--- src/rtl/hack_cpu_mc_if.sv ---
// Data-memory req/ack bus between the Hack core (master) and RAM/screen/keyboard maps (slave).
interface hack_cpu_mc_if #(
  parameter int WIDTH      = 16,
  parameter int RAM_ADDR_W = 15
);
  logic                  mem_req;
  logic                  mem_we;
  logic [RAM_ADDR_W-1:0] mem_addr;
  logic [WIDTH-1:0]      mem_wdata;
  logic [WIDTH-1:0]      mem_rdata;
  logic                  mem_ack;

  modport master (
    output mem_req, mem_we, mem_addr, mem_wdata,
    input  mem_rdata, mem_ack
  );

  modport slave (
    input  mem_req, mem_we, mem_addr, mem_wdata,
    output mem_rdata, mem_ack
  );
endinterface

--- src/rtl/hack_cpu_mc.sv ---
// Multicycle Hack CPU: 2 cycles per instruction, +1 per M read, +1 per M write, +1 per memory wait state.
// Memory backpressure: mem_req holds with stable addr/we/wdata until mem_ack; run=0 parks the core in FETCH.
module hack_cpu_mc #(
  parameter int WIDTH      = 16,
  parameter int ROM_ADDR_W = 15,
  parameter int RAM_ADDR_W = 15
) (
  input  logic                  clk,
  input  logic                  reset,
  input  logic                  run,
  output logic [ROM_ADDR_W-1:0] rom_addr,
  input  logic [15:0]           rom_data,
  hack_cpu_mc_if.master         mem,
  output logic [WIDTH-1:0]      ARegister,
  output logic [WIDTH-1:0]      DRegister,
  output logic [ROM_ADDR_W-1:0] pc,
  output logic                  halted,
  output logic [31:0]           cycle_count
);

  typedef enum logic [2:0] {FETCH, MEM_RD, EXEC, MEM_WR, HALT} state_t;

  state_t                state, state_nxt;
  logic [15:0]           ir;
  logic [WIDTH-1:0]      a_reg, d_reg, m_reg, wdata_r;
  logic [RAM_ADDR_W-1:0] addr_r;
  logic [ROM_ADDR_W-1:0] pc_r, prev_a_pc, pc_inc;
  logic                  prev_a_vld, halt_pend;
  logic [31:0]           cyc;

  logic [WIDTH-1:0] alu_x0, alu_x1, alu_y, alu_y0, alu_y1, alu_f, alu_out;
  logic             zr, ng, jmp_taken, halt_hit, cyc_en;

  assign pc_inc = pc_r + ROM_ADDR_W'(1);

  always_comb begin
    alu_x0    = ir[11] ? '0 : d_reg;
    alu_x1    = ir[10] ? ~alu_x0 : alu_x0;
    alu_y     = ir[12] ? m_reg : a_reg;
    alu_y0    = ir[9] ? '0 : alu_y;
    alu_y1    = ir[8] ? ~alu_y0 : alu_y0;
    alu_f     = ir[7] ? (alu_x1 + alu_y1) : (alu_x1 & alu_y1);
    alu_out   = ir[6] ? ~alu_f : alu_f;
    zr        = (alu_out == '0);
    ng        = alu_out[WIDTH-1];
    jmp_taken = (ir[2] & ng) | (ir[1] & zr) | (ir[0] & ~ng & ~zr);
    // `@T / 0;JMP` at T+1: the A-instruction just executed pointed at itself.
    halt_hit  = prev_a_vld && jmp_taken && (a_reg[ROM_ADDR_W-1:0] == prev_a_pc);
  end

  always_ff @(posedge clk) begin
    if (reset) state <= FETCH;
    else       state <= state_nxt;
  end

  always_comb begin
    state_nxt   = state;
    mem.mem_req = 1'b0;
    mem.mem_we  = 1'b0;
    case (state)
      FETCH:  if (run) state_nxt = (rom_data[15] && rom_data[12]) ? MEM_RD : EXEC;
      MEM_RD: begin
        mem.mem_req = 1'b1;
        if (mem.mem_ack) state_nxt = EXEC;
      end
      EXEC: begin
        if (!ir[15])      state_nxt = FETCH;
        else if (ir[3])   state_nxt = MEM_WR;
        else if (halt_hit) state_nxt = HALT;
        else              state_nxt = FETCH;
      end
      MEM_WR: begin
        mem.mem_req = 1'b1;
        mem.mem_we  = 1'b1;
        if (mem.mem_ack) state_nxt = halt_pend ? HALT : FETCH;
      end
      HALT:    state_nxt = HALT;
      default: state_nxt = FETCH;
    endcase
  end

  assign cyc_en = (state != HALT) && !(state == FETCH && !run);

  always_ff @(posedge clk) begin
    if (reset) begin
      ir         <= '0;
      a_reg      <= '0;
      d_reg      <= '0;
      m_reg      <= '0;
      pc_r       <= '0;
      addr_r     <= '0;
      wdata_r    <= '0;
      prev_a_pc  <= '0;
      prev_a_vld <= 1'b0;
      halt_pend  <= 1'b0;
      cyc        <= '0;
    end else begin
      if (cyc_en && cyc != 32'hFFFF_FFFF) cyc <= cyc + 32'd1;
      case (state)
        FETCH: if (run) begin
          ir <= rom_data;
          if (rom_data[15] && rom_data[12]) addr_r <= a_reg[RAM_ADDR_W-1:0];
        end
        MEM_RD: if (mem.mem_ack) m_reg <= mem.mem_rdata;
        EXEC: begin
          if (!ir[15]) begin
            a_reg      <= {{(WIDTH-15){1'b0}}, ir[14:0]};
            pc_r       <= pc_inc;
            prev_a_vld <= 1'b1;
            prev_a_pc  <= pc_r;
          end else begin
            if (ir[5]) a_reg <= alu_out;
            if (ir[4]) d_reg <= alu_out;
            pc_r       <= jmp_taken ? a_reg[ROM_ADDR_W-1:0] : pc_inc;
            prev_a_vld <= 1'b0;
            halt_pend  <= halt_hit;
            if (ir[3]) begin
              addr_r  <= a_reg[RAM_ADDR_W-1:0];
              wdata_r <= alu_out;
            end
          end
        end
        default: ;
      endcase
    end
  end

  assign rom_addr      = pc_r;
  assign pc            = pc_r;
  assign mem.mem_addr  = addr_r;
  assign mem.mem_wdata = wdata_r;
  assign ARegister     = a_reg;
  assign DRegister     = d_reg;
  assign halted        = (state == HALT);
  assign cycle_count   = cyc;

endmodule

--- src/flat_wrapper.sv ---
// flat-port wrapper written by rule: the top's interface ports become plain ports
module hack_cpu_mc_flat 
#(
  parameter int WIDTH      = 16,
  parameter int ROM_ADDR_W = 15,
  parameter int RAM_ADDR_W = 15
)
  (clk, reset, run, rom_addr, rom_data, ARegister, DRegister, pc, halted, cycle_count, mem_mem_req, mem_mem_we, mem_mem_addr, mem_mem_wdata, mem_mem_rdata, mem_mem_ack);
  hack_cpu_mc_if #(.WIDTH(WIDTH), .RAM_ADDR_W(RAM_ADDR_W)) mem_i ();
  input  logic clk;
  input  logic reset;
  input  logic run;
  output logic [ROM_ADDR_W-1:0] rom_addr;
  input  logic [15:0] rom_data;
  output logic [WIDTH-1:0] ARegister;
  output logic [WIDTH-1:0] DRegister;
  output logic [ROM_ADDR_W-1:0] pc;
  output logic halted;
  output logic [31:0] cycle_count;
  output wire logic [$bits(mem_i.mem_req)-1:0] mem_mem_req;
  output wire logic [$bits(mem_i.mem_we)-1:0] mem_mem_we;
  output wire logic [$bits(mem_i.mem_addr)-1:0] mem_mem_addr;
  output wire logic [$bits(mem_i.mem_wdata)-1:0] mem_mem_wdata;
  input wire logic [$bits(mem_i.mem_rdata)-1:0] mem_mem_rdata;
  input wire logic [$bits(mem_i.mem_ack)-1:0] mem_mem_ack;
  assign mem_mem_req = mem_i.mem_req;
  assign mem_mem_we = mem_i.mem_we;
  assign mem_mem_addr = mem_i.mem_addr;
  assign mem_mem_wdata = mem_i.mem_wdata;
  assign mem_i.mem_rdata = mem_mem_rdata;
  assign mem_i.mem_ack = mem_mem_ack;
  hack_cpu_mc #(.WIDTH(WIDTH), .ROM_ADDR_W(ROM_ADDR_W), .RAM_ADDR_W(RAM_ADDR_W)) u_core (.clk(clk), .reset(reset), .run(run), .rom_addr(rom_addr), .rom_data(rom_data), .mem(mem_i), .ARegister(ARegister), .DRegister(DRegister), .pc(pc), .halted(halted), .cycle_count(cycle_count));
endmodule
--- config.mk ---
export PLATFORM = asap7
export DESIGN_NAME = hack_cpu_mc_flat
export DESIGN_NICKNAME = d
export VERILOG_FILES = /design/src/rtl/hack_cpu_mc_if.sv /design/src/rtl/hack_cpu_mc.sv /design/src/flat_wrapper.sv
export SDC_FILE = /design/constraint.sdc
export NUM_CORES = 1
export LEC_CHECK = 0
export ABC_CLOCK_PERIOD_IN_PS = 1215
export BUFFER_PORTS_ARGS = -buffer_cell BUFx2_ASAP7_75t_R
export CAP_MARGIN = 20
export CORE_AREA = 1 1 16.3 27.9
export CORNER = WC
export CTS_BUF_LIST = BUFx8_ASAP7_75t_R
export CTS_CLUSTER_SIZE = 28
export DETAILED_ROUTE_END_ITERATION = 12
export DIE_AREA = 0 0 17.3 28.9
export GPL_TIMING_DRIVEN = 0
export PLACE_DENSITY_LB_ADDON = 0.05
export SLEW_MARGIN = 20
export SYNTH_ARGS = -nofsm -noshare
export SYNTH_HDL_FRONTEND = slang
export SYNTH_SLANG_ARGS = --single-unit
--- constraint.sdc ---
# times in ps, capacitances in fF
create_clock -name clk -period 1215 [get_ports clk]
set_input_delay 121.5 -clock clk [delete_from_list [all_inputs] [get_ports clk]]
set_output_delay 121.5 -clock clk [all_outputs]
set_load 3 [all_outputs]
* After elaboration in Yosys (flattened, before gate mapping) *
Cells that the tools add are included.

word-level totals
  bits in registers = 162
  logic and storage cells = 91
  input bits = 36
  output and inout port bits = 128

operators by class
  reductions and logical operators = 21
  add/sub/neg operators = 3
  equal/unequal tests = 14
  multiplexer cells = 28
  bitwise logic cells = 13

operators with widths
  kind                     number
  $mux W16                 9
  $mux W15                 6
  $not A16 Y16             3
  $add A32 B1 Y32 const B  1
  $ne A32 B32 Y1 const B   1
  $pmux W15 S2             1
  $mux W3                  7
  $add A16 B16 Y16         1
  $and A16 B16 Y16         1
  $logic_not A16 Y1        1
  $add A15 B1 Y15 const B  1
  $eq A15 B15 Y1           1
  $pmux W3 S5              1
  $reduce_and A2 Y1        5
  $reduce_and A3 Y1        3
  $ne A2 B2 Y1 const B     4
  $eq A3 B2 Y1 const B     2
  $logic_and A1 B1 Y1      6
  $ne A2 B1 Y1 const B     3
  $reduce_and A5 Y1        1
  $and A1 B1 Y1            4
  $eq A3 B1 Y1 const B     1
  $eq A3 B3 Y1 const B     1
  $logic_not A3 Y1         1
  8 further kinds          14

* Depth between registers and ports, before layout *
Gate-level depths: netlist (run 1).

  word-level depth = 18
  mapped depth = 19
  gate-level depth less buffers = 16

* Worst setup path before layout (run 1) *
Ideal clock, no wire load.

  kind = reg2reg
  from = register u_core.ir[12]
  to = register u_core.pc_r[7] (netlist: u_core.pc[7])
  path buffers = 4
  data arrival time = 927.2 ps
  required time = 1186.7 ps
  clock period less this slack = 955.5 ps
  stages on the path, launching flop included = 20
  slack = 259.5 ps
  path through = DFFHQNx1 > BUFx6f > BUFx12f > BUFx4f > OA211x2 > XNOR2x2 > AND2x2 > FAx1 > INVx1 > MAJx2 > AO21x2 > AO211x2 > XOR2x2 > OR5x1 > OR5x1 > OR5x1 > AOI22x1 > BUFx6f > AO32x1 > OA21x2

on the way
  cells in the longest elaborated chain, start to end = 14
  elaborated cells between the ends (all ways) = 20
  classes of those cells = add/sub: 1; mux: 7; bitwise: 11; reduce/logical: 1

RTL lines
  item                                                         line                                  text
  start, declared                                              hack_cpu_mc.sv:24                     logic [15:0] ir;
  start signal, assigned                                       hack_cpu_mc.sv:101                    ir <= rom_data;
  $mux W16 *                                                   hack_cpu_mc.sv:39                     alu_y = ir[12] ? m_reg : a_reg;
  $mux W16 *                                                   hack_cpu_mc.sv:40                     alu_y0 = ir[9] ? '0 : alu_y;
  $not A16 Y16                                                 hack_cpu_mc.sv:41                     alu_y1 = ir[8] ? ~alu_y0 : alu_y0;
  $mux W16 *                                                   hack_cpu_mc.sv:41
  $add A16 B16 Y16 / $and A16 B16 Y16 (equally long branches)  hack_cpu_mc.sv:42                     alu_f = ir[7] ? (alu_x1 + alu_y1) : (alu_x1 & alu_y1);
  $mux W16 *                                                   hack_cpu_mc.sv:42
  $not A16 Y16                                                 hack_cpu_mc.sv:43                     alu_out = ir[6] ? ~alu_f : alu_f;
  $mux W16 *                                                   hack_cpu_mc.sv:43
  $logic_not A16 Y1 / $not A1 Y1 (equally long branches)       hack_cpu_mc.sv:44, hack_cpu_mc.sv:46
  $and A1 B1 Y1 / $not A1 Y1 (equally long branches)           hack_cpu_mc.sv:46                     jmp_taken = (ir[2] & ng) | (ir[1] & zr) | (ir[0] & ~ng & ~zr);
  $or A1 B1 Y1 / $and A1 B1 Y1 (equally long branches)         hack_cpu_mc.sv:46
  $or A1 B1 Y1 *                                               hack_cpu_mc.sv:46
  $mux W15 *                                                   hack_cpu_mc.sv:114                    pc_r <= jmp_taken ? a_reg[ROM_ADDR_W-1:0] : pc_inc;
  $mux W15 *                                                   hack_cpu_mc.sv:106                    if (!ir[15]) begin
  end signal, assigned                                         hack_cpu_mc.sv:108                    pc_r <= pc_inc;
  end signal, assigned                                         hack_cpu_mc.sv:114
  end, declared                                                hack_cpu_mc.sv:27                     logic [ROM_ADDR_W-1:0] pc_r, prev_a_pc, pc_inc;

Mark *: on every way between the ends. The rest lies on a longest branch, timed or not.
A chain may end at the register's enable or synchronous reset.

* Worst setup path after layout (run 1) *
  from = register u_core.ir[9]
  to = register u_core.pc_r[7] (netlist: u_core.pc[7])

on the way
  cells in the longest elaborated chain, start to end = 13
  elaborated cells between the ends (all ways) = 19
  classes of those cells = add/sub: 1; mux: 6; bitwise: 11; reduce/logical: 1

RTL lines
  item                                                         line
  $mux W16 *                                                   hack_cpu_mc.sv:40
  $not A16 Y16                                                 hack_cpu_mc.sv:41
  $mux W16 *                                                   hack_cpu_mc.sv:41
  $add A16 B16 Y16 / $and A16 B16 Y16 (equally long branches)  hack_cpu_mc.sv:42
  $mux W16 *                                                   hack_cpu_mc.sv:42
  $not A16 Y16                                                 hack_cpu_mc.sv:43
  $mux W16 *                                                   hack_cpu_mc.sv:43
  $logic_not A16 Y1 / $not A1 Y1 (equally long branches)       hack_cpu_mc.sv:44, hack_cpu_mc.sv:46
  $and A1 B1 Y1 / $not A1 Y1 (equally long branches)           hack_cpu_mc.sv:46
  $or A1 B1 Y1 / $and A1 B1 Y1 (equally long branches)         hack_cpu_mc.sv:46
  $or A1 B1 Y1 *                                               hack_cpu_mc.sv:46
  $mux W15 *                                                   hack_cpu_mc.sv:114
  $mux W15 *                                                   hack_cpu_mc.sv:106

Marks and branches as above.

==> results of run 1 <==
synth_stat cells (3+ instances only):
cell type,number
AO221x1,22
OR5x1,9
NOR3x1,6
OA21x2,23
AND2x2,56
OR3x1,64
NAND2x1,144
XNOR2x2,61
AND4x1,8
AO32x1,12
OAI22x1,3
MAJx2,4
AO211x2,4
DFFHQNx1,162
BUFx6f,3
OR4x1,23
AND3x1,35
AOI211x1,6
XNOR2x1,9
NAND3x1,6
OA211x2,132
AOI21x1,11
XOR2x2,18
OR2x2,33
AOI22x1,16
NOR2x1,26
OAI21x1,10
AO22x1,16
INVx1,170
AO31x2,3
BUFx2,186
AO21x1,65
AND5x1,6
metrics by stage:
stage / setup WS [ps] / util (%) / power, µW / hold slack [ps]
floorplan: 260 / - / 319 / 96.5
global placement: 135 / 43.9 / 360 / 103
detailed placement: 137 / 43.9 / 361 / 104
CTS: 128 / 45.4 / 459 / 91.0
global route: 101 / 45.4 / 472 / 91.4
finish: 131 / 45.4 / 458 / 97.4
worst max-delay path, cell delays in order, from the launching register on:
cell and delay (ps):
DFFHQNx1 116, BUFx2 66, OA211x2 67, XNOR2x2 59, AND2x2 41, FAx1 30
INVx1 37, MAJx2 47, AO21x2 46, AOI211x1 59, XNOR2x1 60, OR5x1 77
OR5x1 75, OR5x1 73, AOI22x1 65, BUFx6f 57, AO32x1 44, OA21x2 33
layout make-up:
cell class                      instances  area share [%]
Multi-Input combinational cell        835            49.6
Sequential cell                       162            25.6
Buffer                                193            7.87
Timing Repair Buffer                  163            6.43
Inverter                              170            4.02
Tap cell                              198            3.12
Clock inverter                         15            1.79
Clock buffer                           17            1.61
cells by family (layout without fill, tap and decap cells):
kind of cell	after synthesis	in the layout	share of synthesized area, %
and+or+nand+nor	416	416	23.7
xor gates and xnor gates	88	88	8.85
DFF	162	162	29.4
AOI/OAI and AO/OA	326	326	24.0
buffers and inverters	363	558	13.7
adders and majority gates	5	5	0.453
layer usage:
metal	wire, µm	up-vias
M7	0	-
M3	2760	638
M5	151	2
M2	1640	7228
M1	-	4874
M6	2	0
M4	281	115
worst max path at each step:
stage                        from            to
floorplan           u_core.ir[12]  u_core.pc[7]
global placement     u_core.ir[9]  u_core.pc[7]
detailed placement  u_core.ir[12]  u_core.pc[7]
CTS                  u_core.ir[9]  u_core.pc[7]
global route         u_core.ir[9]  u_core.pc[7]
finish               u_core.ir[9]  u_core.pc[7]
report_power, final:
group          total (µW)  switching [µW]  leakage [µW]  internal (µW)
clock                 101            56.9        0.0855           44.3
combinational         206             108          2.03           95.6
sequential            151            10.3         0.421            141
==> results.sh, run 1 <==
export IMPL_status="complete, no violations"
export IMPL_drtPass1Iterations=4
export IMPL_power_density_nw_per_um2=2480
export IMPL_diodes=0
export IMPL_gr_usage_m3_pct=27.9
export IMPL_gr_usage_all_layers_pct=11.4
export IMPL_crit_path_end_kind="flip-flop"
export IMPL_gr_usage_m2_pct=21.6
export IMPL_dp_cells=1721
export IMPL_grt_busiest_layer="M3"
export IMPL_drt_iter0_drc=217
export IMPL_nNetsFinal=1579
export IMPL_vias=12900
export IMPL_dieArea_um2=500
export IMPL_tightest_slew_ps=167
export IMPL_cts_resized=0
export IMPL_synthArstFlopShare_pct=0
export IMPL_rr_endpoint="u_core.pc[7]"
export IMPL_rrSetupSlack_ps=131
export IMPL_grt_max_degree=18
export IMPL_clock_skew_ps=10.4
export IMPL_overflow=0
export IMPL_yosysWarningCount=1
export IMPL_multi_input_area_um2=91.7
export IMPL_wl_per_cell_um=2.76
export IMPL_root_buffer="BUFx8"
export IMPL_finalCritPeriodShare_pct=89.2
export IMPL_final_min_clock_period_ps=1084
export IMPL_place_area_um2=179
export IMPL_final_cell_mix="349 x BUFx2, 170 x INVx1, 162 x DFFHQNx1"
export IMPL_cts_setup_buffers=0
export IMPL_max_cap_violations=0
export IMPL_fillCellCount=2229
export IMPL_post_route_drc_count=0
export IMPL_synth_top_area_cell="DFFHQNx1"
export IMPL_whs_endpoint="u_core.ir[6]"
export IMPL_cts_tree="built"
export IMPL_postRouteAntennaNets=0
export IMPL_hold_violations=0
export IMPL_setup_viol_count_final=0
export IMPL_yosysSeqAreaShare_pct=29.4
export IMPL_syn_inst=1360
export IMPL_insertion_delay_ps=100
export IMPL_tns_ps=0
export IMPL_r2r_cells=17
export IMPL_clk_pin_slew_worst_paths_ps=31
export IMPL_grt_pass1_wl_um=6930
export IMPL_avgSynthCellArea_um2=0.118
export IMPL_peakVddDrop_v=0.000822
export IMPL_required_ps=1291
export IMPL_coreArea_um2=407
export IMPL_dieHeight_um=28.9
export IMPL_path_class="flip-flop to flip-flop"
export IMPL_crit_fanout=10
export IMPL_io_pins=164
export IMPL_row_count=99
export IMPL_ctsHoldBuffers=0
export IMPL_port_buffers=163
export IMPL_cts_buffer_depth=2
export IMPL_area_delta_synth_final_pct=14.9
export IMPL_slew_viol_final=0
export IMPL_timing_fmax_mhz=922
export IMPL_relSlewSlack_pct=47.9
export IMPL_worstHoldPathCells=3
export IMPL_hpwl_um=3820
export IMPL_initial_core_util_pct=39.5
export IMPL_drive_gt1_share_pct=46.6
export IMPL_htreeDepth=4
export IMPL_routed_via_density=7.33
export IMPL_crit_arrival_ps=1160
export IMPL_final_seq_area_um2=47.2
export IMPL_wl_um=4830
export IMPL_ys_ff_latch=162
export IMPL_synthTopCellsByArea="DFFHQNx1 29%, OA211x2 9.6%, BUFx2 8.4%"
export IMPL_r2r_start="u_core.ir[9]"
export IMPL_largest_reg_flops=32
export IMPL_synth_ff_type="DFFHQNx1"
export IMPL_min_from="rom_data[6]"
export IMPL_fin_cells=1753
export IMPL_routabilityCongestion=0.593
export IMPL_syn_cell_area_um2=161
export IMPL_hold_path_class="input port to flip-flop"
export IMPL_fin_area_um2=185
export IMPL_p_leak_uw=2.53
export IMPL_grt_util_m4_pct=2.12
export IMPL_worstSetupStartpointType="flip-flop"
export IMPL_layout_commonest_cell="BUFx2"
export IMPL_die_w_um=17.3
export IMPL_synth_nets=1397
export IMPL_grt_pass1_vias=11700
export IMPL_cts_buffers=17
export IMPL_rsz0062_at_grt="no"
export IMPL_synth_cell_type_count=40
export IMPL_clock_sinks=162
export IMPL_yosys_area_top_type_share_pct=29.4
(Power assumes the default switching activity.)
==> inputs of run 2 (changes only) <==
- GPL_TIMING_DRIVEN: 0 -> 1
==> results.sh, run 2 (synthesis gave the netlist of run 1 again) <==
export IMPL_finalCritPeriodShare_pct=89.8
export IMPL_cts_buffer_depth=2
export IMPL_cts_tree="built"
export IMPL_diodes=0
export IMPL_drtPass1Iterations=4
export IMPL_setup_viol_count_final=0
export IMPL_routed_via_density=7.40
export IMPL_required_ps=1289
export IMPL_tightest_slew_ps=240
export IMPL_final_cell_mix="183 x BUFx2, 169 x INVx1, 161 x DFFHQNx1"
export IMPL_overflow=0
export IMPL_clock_sinks=162
export IMPL_drive_gt1_share_pct=40.3
export IMPL_power_density_nw_per_um2=2580
export IMPL_nNetsFinal=1412
export IMPL_critPathSlowestCell="BUFx2"
export IMPL_wl_per_cell_um=2.83
export IMPL_grt_max_degree=95
export IMPL_hpwl_um=3380
export IMPL_post_route_drc_count=0
export IMPL_worstSetupStartpointType="flip-flop"
export IMPL_clock_skew_ps=9.90
export IMPL_setup_slack_ps=124
export IMPL_htreeDepth=4
export IMPL_row_count=99
export IMPL_p_leak_uw=2.24
export IMPL_wl_m2_um=1600
export IMPL_hold_violations=0
export IMPL_crit_path_frequent_cell="OR5x1"
export IMPL_dp_cells=1551
export IMPL_final_min_clock_period_ps=1091
export IMPL_grt_pass1_wl_um=6460
export IMPL_m3_length_um=2550
export IMPL_path_class="flip-flop to flip-flop"
export IMPL_dieHeight_um=28.9
export IMPL_wl_um=4490
export IMPL_dp_slack_ps=139
export IMPL_fillCellCount=2230
export IMPL_dieArea_um2=500
export IMPL_relSlewSlack_pct=24.9
export IMPL_hold_path_class="input port to flip-flop"
export IMPL_clk_pin_slew_worst_paths_ps=31
export IMPL_gr_usage_all_layers_pct=10.6
export IMPL_drt_iter0_drc=244
export IMPL_root_buffer="BUFx8"
export IMPL_rrSetupSlack_ps=124
export IMPL_fin_cells=1586
export IMPL_tns_ps=0
export IMPL_cts_buffers=17
export IMPL_initial_core_util_pct=39.5
export IMPL_area_delta_synth_final_pct=6.40
export IMPL_crit_fanout=30
export IMPL_insertion_delay_ps=98
export IMPL_peakVddDrop_v=0.000853
export IMPL_port_buffers=163
export IMPL_cts_setup_buffers=0
export IMPL_path_cells="BUFx2, NAND2x1, OA211x2, XNOR2x2, OR2x2, AND5x1, AO211x2, XOR2x2, OR5x1, OR5x1, OR5x1, AOI22x1, BUFx3, AND5x1, OR3x1"
export IMPL_slew_viol_final=0
export IMPL_timing_fmax_mhz=916
export IMPL_crit_path_end_kind="flip-flop"
export IMPL_io_pins=164
export IMPL_cts_resized=0
export IMPL_coreArea_um2=407
export IMPL_status="complete, no violations"
export IMPL_fin_util_pct=42.1
export IMPL_rsz0062_at_grt="no"
export IMPL_max_stage_delay_ps=113
export IMPL_largest_reg_flops=32
export IMPL_ctsHoldBuffers=0
export IMPL_max_cap_violations=0
export IMPL_crit_arrival_ps=1166
export IMPL_vias=11700
export IMPL_die_w_um=17.3
export IMPL_dr_wl_m4_um=231
export IMPL_layout_commonest_cell="BUFx2"
export IMPL_routabilityCongestion=0.572
export IMPL_grt_pass1_vias=10900
export IMPL_postRouteAntennaNets=0
-- run 2: path summary, 6_finish.rpt --
path,startpoint,end,cells after the start
worst min register to register,u_core.cycle_count[13],u_core.cycle_count[13],2
worst min-delay path,rom_data[6],u_core.ir[6],2
worst max-delay path,u_core.ir[12],u_core.pc[0],15
worst max register to register,u_core.ir[12],u_core.pc[0],15
-- run 2: power by group --
group / switching (µW) / internal [µW]
sequential: 11.1 / 141
clock: 53.0 / 44.3
combinational: 102 / 87.2
total: 167 / 272
-- run 2: critical path: cells and delay by family (launching register included) --
family	cells	cell delay, ps
compound gates	3	168
xor+xnor	2	107
buf+inv	2	199
flops	1	107
simple gates	8	470
-- run 2: cell type report --
| cell class | instances | area [µm²] | share of cell area [%] |
|---|---|---|---|
| inverters | 170 | 7.49 | 4.38 |
| well taps | 198 | 5.77 | 3.37 |
| clock inverters | 14 | 1.52 | 0.886 |
| flip-flops and latches | 162 | 47.3 | 27.6 |
| multi-input cells | 835 | 91.7 | 53.6 |
| repair buffers | 189 | 14.3 | 8.37 |
| clock buffers | 18 | 3.15 | 1.84 |
-- run 2: per-layer routing --
| metal | track usage, % | up-vias | share of wire, % |
|---|---|---|---|
| M7 | 0 | - | 0 |
| M6 | 0 | 0 | 0 |
| M5 | 2.21 | 0 | 2.3 |
| M4 | 1.99 | 90 | 5.1 |
| M3 | 25.6 | 500 | 57 |
| M2 | 20.6 | 6608 | 36 |
| M1 | - | 4544 | - |
-- run 2: through the flow --
step | power (µW) | instance area (µm²) | hold slack (ps)
floorplan | 319 | 161 | 96.5
global placement | 347 | 166 | 103
detailed placement | 347 | 166 | 105
CTS | 442 | 171 | 64.6
global route | 454 | 171 | 65.2
finish | 441 | 171 | 72.2
==> inputs of run 3 (changes only) <==
- PLACE_DENSITY: default -> 0.63
- PLACE_DENSITY_LB_ADDON: 0.05 -> default
==> results.sh, run 3 (synthesis gave the netlist of run 1 again) <==
export IMPL_ctsHoldBuffers=0
export IMPL_crit_family="simple AND/OR/NAND/NOR gates"
export IMPL_hold_path_class="input port to flip-flop"
export IMPL_critPathSlowestCell="DFFHQNx2"
export IMPL_initial_core_util_pct=39.5
export IMPL_gr_usage_m3_pct=23.5
export IMPL_io_pins=164
export IMPL_fin_area_um2=171
export IMPL_grt_pass1_vias=11000
export IMPL_r2r_start="u_core.ir[12]"
export IMPL_dp_slack_ps=148
export IMPL_tns_ps=0
export IMPL_setup_slack_ps=128
export IMPL_place_area_um2=166
export IMPL_gr_usage_m2_pct=18.9
export IMPL_insertion_delay_ps=99
export IMPL_largest_reg_flops=32
export IMPL_dieHeight_um=28.9
export IMPL_row_count=99
export IMPL_wl_per_cell_um=2.69
export IMPL_post_route_drc_count=0
export IMPL_grt_pass1_wl_um=6230
export IMPL_coreArea_um2=407
export IMPL_worstSetupStartpointType="flip-flop"
export IMPL_cts_tree="built"
export IMPL_crit_arrival_ps=1168
export IMPL_final_cell_mix="182 x BUFx2, 168 x INVx1, 161 x DFFHQNx1"
export IMPL_peakVddDrop_v=0.000930
export IMPL_cts_buffers=17
export IMPL_slew_viol_final=0
export IMPL_clk_pin_slew_worst_paths_ps=31
export IMPL_crit_fanout=21
export IMPL_grt_util_m4_pct=2.16
export IMPL_cts_resized=0
export IMPL_status="complete, no violations"
export IMPL_gr_usage_all_layers_pct=10.1
export IMPL_die_w_um=17.3
export IMPL_postRouteAntennaNets=0
export IMPL_crit_path_frequent_cell="OR5x1"
export IMPL_drive_gt1_share_pct=40.3
export IMPL_grt_busiest_layer="M3"
export IMPL_cts_buffer_depth=2
export IMPL_rsz0062_at_grt="no"
export IMPL_max_stage_delay_ps=144
export IMPL_drtPass1Iterations=4
export IMPL_total_power_uw=441
export IMPL_diodes=0
export IMPL_required_ps=1297
export IMPL_clock_sinks=162
export IMPL_max_cap_violations=0
export IMPL_tightest_slew_ps=246
export IMPL_nNetsFinal=1409
export IMPL_setup_viol_count_final=0
export IMPL_wl_um=4260
export IMPL_p_leak_uw=2.24
export IMPL_clock_skew_ps=9.77
export IMPL_dp_cells=1549
export IMPL_area_delta_synth_final_pct=6.52
export IMPL_port_buffers=163
export IMPL_path_cells="BUFx5, NAND2x1, OA211x2, XNOR2x2, XNOR2x2, AND5x1, AO211x2, XOR2x2, OR5x1, OR5x1, OR5x1, AOI22x1, BUFx3, AO32x1, NOR3x1"
export IMPL_hold_violations=0
export IMPL_min_from="rom_data[6]"
export IMPL_routed_via_density=7.53
export IMPL_path_class="flip-flop to flip-flop"
export IMPL_drt_iter0_drc=308
export IMPL_hpwl_um=3270
export IMPL_cts_setup_buffers=0
export IMPL_fin_cells=1583
export IMPL_root_buffer="BUFx8"
export IMPL_relSlewSlack_pct=23.2
export IMPL_grt_max_degree=96
export IMPL_finalCritPeriodShare_pct=89.4
export IMPL_layout_commonest_cell="BUFx2"
export IMPL_crit_path_end_kind="flip-flop"
export IMPL_final_min_clock_period_ps=1087
export IMPL_dieArea_um2=500
export IMPL_routabilityCongestion=0.578
export IMPL_htreeDepth=4
export IMPL_vias=11900
export IMPL_overflow=0
export IMPL_timing_fmax_mhz=920
export IMPL_setup_worst_path_start="u_core.ir[12]"
export IMPL_path_buf_inv=2
export IMPL_power_density_nw_per_um2=2570
run 3: final timing paths:
path | to | slack (ps) | cells after the start
hold reg to reg | u_core.cycle_count[8] | 103 | 2
setup reg to reg | u_core.pc[8] | 128 | 15
hold / removal | u_core.ir[6] | 70 | 2
setup / recovery | u_core.pc[8] | 128 | 15
run 3: cell type report:
type / instances / area [µm²]
fill: 2060 / 236
multi-input combinational: 835 / 91.7
sequential: 162 / 47.3
timing repair buffer: 186 / 14.1
inverter: 170 / 7.49
tap: 198 / 5.77
clock buffer: 20 / 3.50
clock inverter: 12 / 1.63
run 3: per-layer routing:
metal	vias to the layer above	routed length (µm)
M7	-	0
M6	0	0
M5	0	221
M4	142	288
M3	671	2350
M2	6573	1400
M1	4536	-
run 3: where the power goes:
part           switching [µW]  internal (µW)
sequential               12.1            141
combinational            99.7           86.5
clock                    51.4           48.4
run 3: metrics by stage:
stage | hold slack, ps | util (%)
after floorplan | 96.5 | -
after global placement | 103 | 40.7
after detailed placement | 103 | 40.7
after CTS | 67.1 | 42.0
after global routing | 66.4 | 42.1
final | 70.3 | 42.1
